## src/rtl/fifo_uart_tx.sv

```systemverilog
`default_nettype none
// ----------------------------------------------------------------------------
// fifo_uart_tx : UART transmitter that pops bytes from a TX FIFO and
//                serialises start / data LSB-first / [parity] / stop.
// Revision     : 1.0
// ----------------------------------------------------------------------------
module fifo_uart_tx #(
  parameter int data_width     = 8,
  parameter int clocks_per_bit = 16,
  parameter int stop_bits      = 1,
  parameter int parity_enable  = 0,
  parameter int parity_odd     = 0
) (
  input  logic                  clock,
  input  logic                  reset,
  input  logic                  enable,
  input  logic                  fifo_empty,
  input  logic [data_width-1:0] fifo_data_in,
  output logic                  fifo_read_enable,
  output logic                  tx,
  output logic                  busy,
  output logic                  frame_done
);

  localparam int BAUD_W = $clog2(clocks_per_bit);
  localparam int BIT_W  = $clog2(data_width + 1);

  localparam logic [BAUD_W-1:0] BAUD_LAST  = BAUD_W'(clocks_per_bit - 1);
  localparam logic [BAUD_W-1:0] BAUD_PRE   = BAUD_W'(clocks_per_bit - 2);
  localparam logic [BIT_W-1:0]  DATA_LAST  = BIT_W'(data_width - 1);
  localparam logic [BIT_W-1:0]  STOP_LAST  = BIT_W'(stop_bits - 1);
  localparam logic              ODD_SEED   = (parity_odd != 0);

  typedef enum logic [2:0] {
    IDLE   = 3'd0,
    POP    = 3'd1,
    LOAD   = 3'd2,
    START  = 3'd3,
    DATA   = 3'd4,
    PARITY = 3'd5,
    STOP   = 3'd6
  } state_t;

  state_t                state;
  logic [BAUD_W-1:0]     baud_cnt;
  logic [BIT_W-1:0]      bit_cnt;
  logic [data_width-1:0] shift_reg;
  logic                  parity_bit;

  logic                  baud_last;
  logic                  stop_last_bit;
  logic                  pop_now;
  logic [data_width-1:0] shift_next;

  assign baud_last     = (baud_cnt == BAUD_LAST);
  assign stop_last_bit = (bit_cnt == STOP_LAST);
  assign pop_now       = enable && !fifo_empty;
  assign shift_next    = shift_reg >> 1;

  // All outputs are registered: each branch loads the value the line/flags
  // must carry in the cycle that follows the edge.
  always_ff @(posedge clock or posedge reset) begin
    if (reset) begin
      state            <= IDLE;
      baud_cnt         <= '0;
      bit_cnt          <= '0;
      shift_reg        <= '0;
      parity_bit       <= 1'b0;
      tx               <= 1'b1;
      busy             <= 1'b0;
      fifo_read_enable <= 1'b0;
      frame_done       <= 1'b0;
    end else begin
      fifo_read_enable <= 1'b0;
      frame_done       <= 1'b0;
      case (state)
        IDLE: begin
          tx <= 1'b1;
          if (pop_now) begin
            state            <= POP;
            busy             <= 1'b1;
            fifo_read_enable <= 1'b1;
          end
        end
        POP: begin
          state <= LOAD;
        end
        LOAD: begin
          shift_reg  <= fifo_data_in;
          parity_bit <= (^fifo_data_in) ^ ODD_SEED;
          baud_cnt   <= '0;
          bit_cnt    <= '0;
          tx         <= 1'b0;
          state      <= START;
        end
        START: begin
          if (baud_last) begin
            baud_cnt <= '0;
            tx       <= shift_reg[0];
            state    <= DATA;
          end else begin
            baud_cnt <= baud_cnt + 1'b1;
          end
        end
        DATA: begin
          if (baud_last) begin
            baud_cnt <= '0;
            if (bit_cnt == DATA_LAST) begin
              bit_cnt <= '0;
              if (parity_enable != 0) begin
                tx    <= parity_bit;
                state <= PARITY;
              end else begin
                tx    <= 1'b1;
                state <= STOP;
              end
            end else begin
              bit_cnt   <= bit_cnt + 1'b1;
              shift_reg <= shift_next;
              tx        <= shift_next[0];
            end
          end else begin
            baud_cnt <= baud_cnt + 1'b1;
          end
        end
        PARITY: begin
          if (baud_last) begin
            baud_cnt <= '0;
            bit_cnt  <= '0;
            tx       <= 1'b1;
            state    <= STOP;
          end else begin
            baud_cnt <= baud_cnt + 1'b1;
          end
        end
        STOP: begin
          tx <= 1'b1;
          // Raised one edge early so the pulse lands on the final stop cycle.
          frame_done <= (baud_cnt == BAUD_PRE) && stop_last_bit;
          if (baud_last) begin
            baud_cnt <= '0;
            if (stop_last_bit) begin
              bit_cnt <= '0;
              if (pop_now) begin
                state            <= POP;
                fifo_read_enable <= 1'b1;
              end else begin
                state <= IDLE;
                busy  <= 1'b0;
              end
            end else begin
              bit_cnt <= bit_cnt + 1'b1;
            end
          end else begin
            baud_cnt <= baud_cnt + 1'b1;
          end
        end
        default: begin
          state <= IDLE;
          tx    <= 1'b1;
          busy  <= 1'b0;
        end
      endcase
    end
  end

endmodule
`default_nettype wire

```

## config.mk

```make
export PLATFORM = ihp-sg13g2
export DESIGN_NAME = fifo_uart_tx
export DESIGN_NICKNAME = d
export VERILOG_FILES = /design/src/rtl/fifo_uart_tx.sv
export SDC_FILE = /design/constraint.sdc
export NUM_CORES = 1
export LEC_CHECK = 0
export BUFFER_PORTS_ARGS = -buffer_cell sg13g2_buf_2
export CAP_MARGIN = 20
export CORE_UTILIZATION = 35
export DETAILED_ROUTE_END_ITERATION = 7
export PLACE_DENSITY = 0.58
export SLEW_MARGIN = 20
export SYNTH_ARGS = -nofsm -noshare
export SYNTH_HDL_FRONTEND = slang
export SYNTH_SLANG_ARGS = --single-unit
```

## constraint.sdc

```tcl
create_clock -name clock -period 1.8 [get_ports clock]
set_input_delay 0.18 -clock clock [delete_from_list [all_inputs] [get_ports clock]]
set_output_delay 0.18 -clock clock [all_outputs]
set_load 0.02 [all_outputs]
```

==> impl_metrics.tcl, run 1 <==
set metrics [dict create \
    critical_path.cell_chain "and4_1 > nand2_2 > o21ai_1 > mux2_1" \
    hpwl_mm 3.295 \
    clkTransAtPathRegs_ns 0.05 \
    finClkSkew_ns 0.004468 \
    clkLatencyLatePin_ns 0.19 \
    vdd_drop_max_mv 4.306 \
    dp_cells 174 \
    layout.cells.non_filler 180 \
    ctsHoldBuffers 0 \
    min_period_ns 1.383 \
    p_per_area_nw_per_um2 601.8 \
    drive_gt1_share_pct 13.33 \
    grt-ovfl-total 0 \
    first_iter_violations 68 \
    cts_htree_levels 2 \
    start_kind "flop" \
    die_x_um 120.0 \
    leakage_nw 276.1 \
    relSlewSlack_pct 77.30 \
    whs_path_depth 3 \
    hold_class "in -> reg" \
    synth_cell_types 29 \
    place_congestion 0.4821 \
    std_cell_rows 22 \
    clockRootBuffer "buf_4" \
    r2r_setup_slack_ns 0.42 \
    clock_path_buffers 2 \
    vias_per_cell 6.594 \
    tns_ns 0 \
    drv_fanout 0 \
    rsz0062_at_grt "no" \
    initial_utilization_pct 36.03 \
    metal2Wirelength_mm 2.296 \
    taps 0 \
    firstDrtPassIters 4 \
    worstPathMaxFanout 8 \
    drv_slew 0 \
    cts_made_buffers 5 \
    worst_pin_slew_ns 0.5692 \
    antenna_cells 0 \
    crit_type "reg -> reg" \
    grt_pass1_wl_mm 7.120 \
    hold_viol_final 0 \
    r2r_start "baud_cnt[2]" \
    routed-wl-metal3_mm 1.895 \
    layout_common_cells "dfrbpq_1 (23), mux2_1 (18), o21ai_1 (18)" \
    final_common_cell "dfrbpq_1" \
    drc 0 \
    dp_slack_ns 0.3975 \
    cts_resized 0 \
    crit_slowest_cell "o21ai_1" \
    synthCells 155 \
    required_ns 1.87 \
    syn_area_sq_um 2531 \
    syn_nets 167 \
    holdWs_ns 0.1825 \
    cap_violations 0 \
    outcome "completed" \
    grt_max_degree 9 \
    design_area_sq_um 2742 \
    crit_arrival_ns 1.45 \
    finalNetCount 193 \
    finalPower_mw 1.650 \
    fill_cells 457 \
    setup_viol 0 \
    cts.sinks 23 \
    setup_slack_ns 0.4172 \
    core_region_area_sq_um 7025 \
    die_height_um 120.0 \
    vias 1187 \
    cp-startpoint "baud_cnt[2]" \
    grt_pass1_vias 1209 \
    routed_wl_mm 4.302 \
    dieArea_sq_um 14410 \
    track_usage_pct 4.404 \
    ios 16 \
    post_drt_wl_per_cell_um 23.90 \
    metal4_length_um 110 \
    io_buffers 15 \
    ff2ff_path_depth 4 \
    cts_tree "built" \
    ys_ff_latch 23 \
    final_antenna_net_count 0 \
    cts_setup_buffers 0 \
    yosysWarnings 1 \
    clock.fmax_mhz 723.2 \
    largest_register_ffs 8 \
    utilization_pct 39.02 \
    syn_to_final_growth_pct 8.315 \
    syn_avg_cell_area_sq_um 16.33 \
    worstHoldStart "enable" \
    place_area_sq_um 2664 \
    critPathMaxStageDelay_ns 0.47 \
    end_kind "flop" \
    ys.flop_type "dfrbpq_1" \
    seq_area_frac_synth_pct 44.52 \
    fin_crit_sh_pct 76.82 \
    grt_antenna_before_repair 0 \
]
## cells in the mapped netlist, types with 4 or more instances
cell type | number | area [sq um]
nor2_1 | 9 | 65.32
nand4_1 | 7 | 76.20
o21ai_1 | 18 | 163.3
buf_1 | 5 | 36.29
inv_1 | 9 | 48.99
nand2_1 | 5 | 36.29
nor3_1 | 7 | 63.50
dfrbpq_1 | 23 | 1127
a21oi_1 | 12 | 108.9
a21o_1 | 4 | 50.80
mux2_1 | 18 | 326.6
nand3_1 | 9 | 81.65
## power by group
group	switching, mW	internal, mW
Clock	0.107	0.104
Combinational	0.225	0.212
Sequential	0.0847	0.917
Total	0.417	1.23
## worst paths after layout
| path | endpoint |
|---|---|
| setup / recovery | shift_reg[0] |
| hold / removal | fifo_read_enable |
| setup reg to reg | shift_reg[0] |
| hold reg to reg | busy |
| max in group asynchronous | bit_cnt[1] |
| min in group asynchronous | state[0] |
## worst max-delay path, delay by kind of cell (launching register included)
kind	cells	cell delay, ns
AO/OA/AOI/OAI	1	0.47
flip-flops	1	0.25
multiplexers	1	0.27
AND/OR/NAND/NOR	2	0.28
## layout make-up
class                      count  area (sq um)  share of cell area (%)
multi-input combinational    114          1257                   45.86
sequential                    23          1127                   41.10
timing repair buffer          28         230.4                   8.405
clock buffer                   5         72.58                   2.647
inverter                       9         48.99                   1.787
clock inverter                 1         5.443                  0.1985
## cells by family (layout without fill, tap and decap cells)
group | after synthesis | in the layout | synth area share [%]
and+or+nand+nor | 58 | 58 | 22.01
muxes | 18 | 18 | 12.90
DFF | 23 | 23 | 44.52
AOI/OAI and AO/OA | 37 | 37 | 14.19
buffers and inverters | 18 | 43 | 5.807
xor gates and xnor gates | 1 | 1 | 0.5735
## per-layer routing
metal	vias to the layer above	global-route usage, %	part of all wire [%]
Metal3	28	6.890	44
Metal2	531	11.25	53
Metal1	628	-	-
Metal4	0	0	2.6
Metal5	-	0	0
(Power assumes the default switching activity.)
==> run 2, diff against run 1 <==
==> constraint.sdc (replaced) <==
create_clock -name clock -period 1.3 [get_ports clock]
set_input_delay 0.13 -clock clock [delete_from_list [all_inputs] [get_ports clock]]
set_output_delay 0.13 -clock clock [all_outputs]
set_load 0.02 [all_outputs]
==> impl_metrics.tcl, run 2 (same netlist as run 1, synthesis figures left out) <==
set metrics [dict create \
    clock_path_buffers 2 \
    core_region_area_sq_um 7025 \
    tns_ns 0 \
    leakage_nw 276.3 \
    die_height_um 120.0 \
    metal2Wirelength_mm 2.490 \
    min_period_ns 1.178 \
    finalNetCount 197 \
    grt_max_degree 9 \
    clock.fmax_mhz 848.7 \
    crit_arrival_ns 1.25 \
    r2r_start "baud_cnt[1]" \
    hold_viol_final 0 \
    setup_viol 0 \
    cap_violations 0 \
    clkTransAtPathRegs_ns 0.05 \
    dieArea_sq_um 14410 \
    critPathBufInv 1 \
    hpwl_mm 3.602 \
    cts_setup_buffers 0 \
    cts_resized 0 \
    cts.sinks 23 \
    grt_pass1_wl_mm 7.567 \
    layout_common_cells "dfrbpq_1 (23), mux2_1 (18), o21ai_1 (18)" \
    post_drt_wl_per_cell_um 24.89 \
    first_iter_violations 101 \
    die_x_um 120.0 \
    clkLatencyLatePin_ns 0.19 \
    cts_made_buffers 5 \
    track_usage_pct 4.707 \
    largest_register_ffs 8 \
    routed-wl-metal3_mm 1.947 \
    outcome "completed" \
    taps 0 \
    vdd_drop_max_mv 6.964 \
    vias 1225 \
    cp-startpoint "baud_cnt[1]" \
    path_depth 5 \
    routed_wl_mm 4.580 \
    fin_crit_sh_pct 90.64 \
    antenna_cells 0 \
    routed.top_layer "Metal4" \
    initial_utilization_pct 36.03 \
    hold_class "in -> reg" \
    grt-ovfl-total 0 \
    cts_htree_levels 2 \
    start_kind "flop" \
    p_per_area_nw_per_um2 834.5 \
    drive_gt1_share_pct 14.13 \
    finClkSkew_ns 0.005192 \
    critPathTopFamily "simple AND/OR/NAND/NOR gates" \
    critical_path.cell_chain "and4_1 > nand2_2 > o21ai_1 > buf_2 > mux2_1" \
    place_congestion 0.4838 \
    ios 16 \
    drv_fanout 0 \
    drv_slew 0 \
    metal4_length_um 142 \
    syn_to_final_growth_pct 9.606 \
    required_ns 1.38 \
    final_common_cell "dfrbpq_1" \
    final_antenna_net_count 0 \
    ctsHoldBuffers 0 \
    relSlewSlack_pct 91.01 \
    drc 0 \
    ff2ff_path_depth 5 \
    worstPathMaxFanout 8 \
    vias_per_cell 6.658 \
    utilization_pct 39.49 \
    crit_slowest_cell "dfrbpq_1" \
    critPathMaxStageDelay_ns 0.26 \
    end_kind "flop" \
    r2r-end "shift_reg[2]" \
    io_buffers 15 \
    rsz0062_at_grt "no" \
    whs_path_depth 3 \
    clockRootBuffer "buf_4" \
    grt_antenna_before_repair 0 \
    r2r_setup_slack_ns 0.12 \
    worst_pin_slew_ns 0.2254 \
    holdWs_ns 0.1381 \
    std_cell_rows 22 \
    cts_tree "built" \
    firstDrtPassIters 4 \
    crit_end "shift_reg[2]" \
    grt_pass1_vias 1239 \
    crit_type "reg -> reg" \
]
run 2: routing by layer:
layer	global-route usage [%]	vias up
Metal5	0	-
Metal4	0.09983	0
Metal3	7.168	48
Metal2	12.18	547
Metal1	-	630
run 2: report_power, final:
| part | total (mW) | switching [mW] | internal (mW) |
|---|---|---|---|
| sequential | 1.39 | 0.123 | 1.27 |
| combinational | 0.624 | 0.324 | 0.300 |
| clock | 0.299 | 0.155 | 0.144 |
run 2: cell type report:
| cell class | count | area [sq um] |
|---|---|---|
| Fill cell | 455 | 4251 |
| Multi-Input combinational cell | 114 | 1257 |
| Timing Repair Buffer | 32 | 263.1 |
| Inverter | 9 | 48.99 |
| Clock inverter | 1 | 5.443 |
| Sequential cell | 23 | 1127 |
| Clock buffer | 5 | 72.58 |
run 2: metrics by stage:
step                      std cells  total power, mW  setup slack, ns  instance area, sq um
after global placement          178            1.994           0.1668                  2696
after detailed placement        178            2.026           0.1510                  2696
final                           184            2.315           0.1217                  2774
after floorplan                 155            1.854           0.2513                  2531
after global routing            184            2.436          0.02627                  2774
after CTS                       184            2.326           0.1155                  2774
run 2: worst reg2reg max path: cells and delay by family (launching register included):
kind	cells	stage delay (ns)
AND/OR/NAND/NOR	2	0.35
multiplexers	1	0.19
flip-flops	1	0.26
buffers and inverters	1	0.17
AO/OA/AOI/OAI	1	0.10
run 2: worst min path at each step:
stage	from	end
after global routing	enable	fifo_read_enable
after floorplan	enable	fifo_read_enable
after CTS	enable	fifo_read_enable
final	enable	fifo_read_enable
after global placement	busy	busy
after detailed placement	busy	busy
==> run 3, diff against run 2 <==
--- a/config.mk
+++ b/config.mk
@@ -5,11 +5,11 @@
 export SDC_FILE = /design/constraint.sdc
 export NUM_CORES = 1
 export LEC_CHECK = 0
-export BUFFER_PORTS_ARGS = -buffer_cell sg13g2_buf_2
 export CAP_MARGIN = 20
 export CORE_UTILIZATION = 35
 export DETAILED_ROUTE_END_ITERATION = 7
-export PLACE_DENSITY = 0.58
+export DONT_BUFFER_PORTS = 1
+export PLACE_DENSITY = 0.55
 export SLEW_MARGIN = 20
 export SYNTH_ARGS = -nofsm -noshare
 export SYNTH_HDL_FRONTEND = slang
==> impl_metrics.tcl, run 3 (same netlist as run 1, synthesis figures left out) <==
set metrics [dict create \
    required_ns 1.37 \
    core_region_area_sq_um 7025 \
    hpwl_mm 3.500 \
    crit_arrival_ns 1.23 \
    drc 0 \
    final_common_cell "dfrbpq_1" \
    cts_made_buffers 5 \
    metal4_length_um 136 \
    fin_crit_sh_pct 89.31 \
    worstPathMaxFanout 8 \
    crit_type "reg -> reg" \
    finClkSkew_ns 0.009254 \
    cts_setup_buffers 0 \
    relSlewSlack_pct 88.06 \
    register_area_sq_um 1127 \
    taps 0 \
    rsz0062_at_grt "no" \
    place_congestion 0.4752 \
    critical_path.cell_chain "and4_1 > nand2_2 > o21ai_1 > buf_2 > mux2_1" \
    routed-wl-metal3_mm 1.993 \
    p_per_area_nw_per_um2 864.3 \
    leakage_nw 286.4 \
    finalNetCount 180 \
    worst_pin_slew_ns 0.2994 \
    vias_per_cell 6.743 \
    ctsHoldBuffers 0 \
    cts.sinks 23 \
    antenna_cells 0 \
    cts_resized 0 \
    drv_slew 0 \
    p_comb_share_pct 24.7 \
    clkTransAtPathRegs_ns 0.05 \
    die_x_um 120.0 \
    clkLatencyLatePin_ns 0.19 \
    clockRootBuffer "buf_4" \
    dieArea_sq_um 14410 \
    grt_pass1_vias 1181 \
    design_area_sq_um 2625 \
    p_sw_uw 578.8 \
    hold_class "in -> reg" \
    post_drt_wl_per_cell_um 26.79 \
    initial_utilization_pct 36.03 \
    largest_register_ffs 8 \
    grt-ovfl-total 0 \
    setup_viol 0 \
    hold_viol_final 0 \
    syn_to_final_growth_pct 3.728 \
    vias 1126 \
    holdWs_ns 0.06549 \
    multi_input_area_sq_um 1257 \
    grt_pass1_wl_mm 7.336 \
    grt_max_degree 9 \
    grt_antenna_before_repair 0 \
    first_iter_violations 87 \
    cts_htree_levels 2 \
    track_usage_pct 4.657 \
    crit_slowest_cell "and4_1" \
    vdd_drop_max_mv 6.097 \
    routed_wl_mm 4.474 \
    die_height_um 120.0 \
    cts_tree "built" \
    clock_path_buffers 2 \
    start_kind "flop" \
    ios 16 \
    clock.fmax_mhz 861.3 \
    layout_common_cells "dfrbpq_1 (23), mux2_1 (18), o21ai_1 (18)" \
    tns_ns 0 \
    final_antenna_net_count 0 \
    drv_fanout 0 \
    switching_share_pct 25.51 \
    outcome "completed" \
    internal_power_mw 1.690 \
    fill_cells 441 \
    min_period_ns 1.161 \
    place_area_sq_um 2547 \
    firstDrtPassIters 4 \
    metal2Wirelength_mm 2.344 \
    pwr-share-clk_pct 13.2 \
    end_kind "flop" \
    io_buffers 0 \
    drive_gt1_share_pct 7.186 \
    cap_violations 0 \
    seqPwrFrac_pct 62.1 \
    critPathMaxStageDelay_ns 0.27 \
    std_cell_rows 22 \
]
[run 3: per-layer routing]
metal	share of wire [%]	track usage, %
Metal2	52	11.55
Metal3	45	7.547
Metal4	3.0	0
Metal5	0	0
[run 3: through the flow]
stage | std cells | power (mW) | setup WS, ns | util [%]
after CTS | 167 | 2.290 | 0.1379 | 37.37
after global routing | 167 | 2.409 | 0.05626 | 37.37
final | 167 | 2.269 | 0.1390 | 37.37
after floorplan | 155 | 1.854 | 0.2513 | -
after detailed placement | 161 | 1.986 | 0.1404 | 36.26
after global placement | 161 | 1.968 | 0.1852 | 36.26
[run 3: layout make-up]
type | count | share of cell area (%)
clock inverter | 1 | 0.2073
sequential | 23 | 42.92
timing repair buffer | 15 | 4.354
inverter | 9 | 1.866
multi-input combinational | 114 | 47.89
clock buffer | 5 | 2.764
[run 3: final timing paths]
check                           cells after the start          endpoint  slack (ns)         start
worst max-delay path                                5      shift_reg[5]        0.14   baud_cnt[3]
worst min-delay path                                2  fifo_read_enable        0.07        enable
worst max register to register                      5      shift_reg[5]        0.14   baud_cnt[3]
worst min register to register                      1      shift_reg[6]        0.32  shift_reg[6]
max in group asynchronous                           2        bit_cnt[1]        0.82         reset
min in group asynchronous                           1       baud_cnt[2]        0.17         reset
[run 3: power groups by stage]
stage	Sequential, mW	Clock [mW]	Combinational (mW)
after global routing	1.43	0.341	0.636
after detailed placement	1.42	0	0.566
final	1.41	0.300	0.561
after floorplan	1.37	0	0.483
after CTS	1.41	0.314	0.566
after global placement	1.41	0	0.553
[run 3: critical path: cells and delay by family, from the launching register on]
kind                   cells  cell delay (ns)
and+or+nand+nor            2             0.35
buffers and inverters      1             0.16
DFF                        1             0.24
AOI/OAI and AO/OA          1             0.10
muxes                      1             0.18
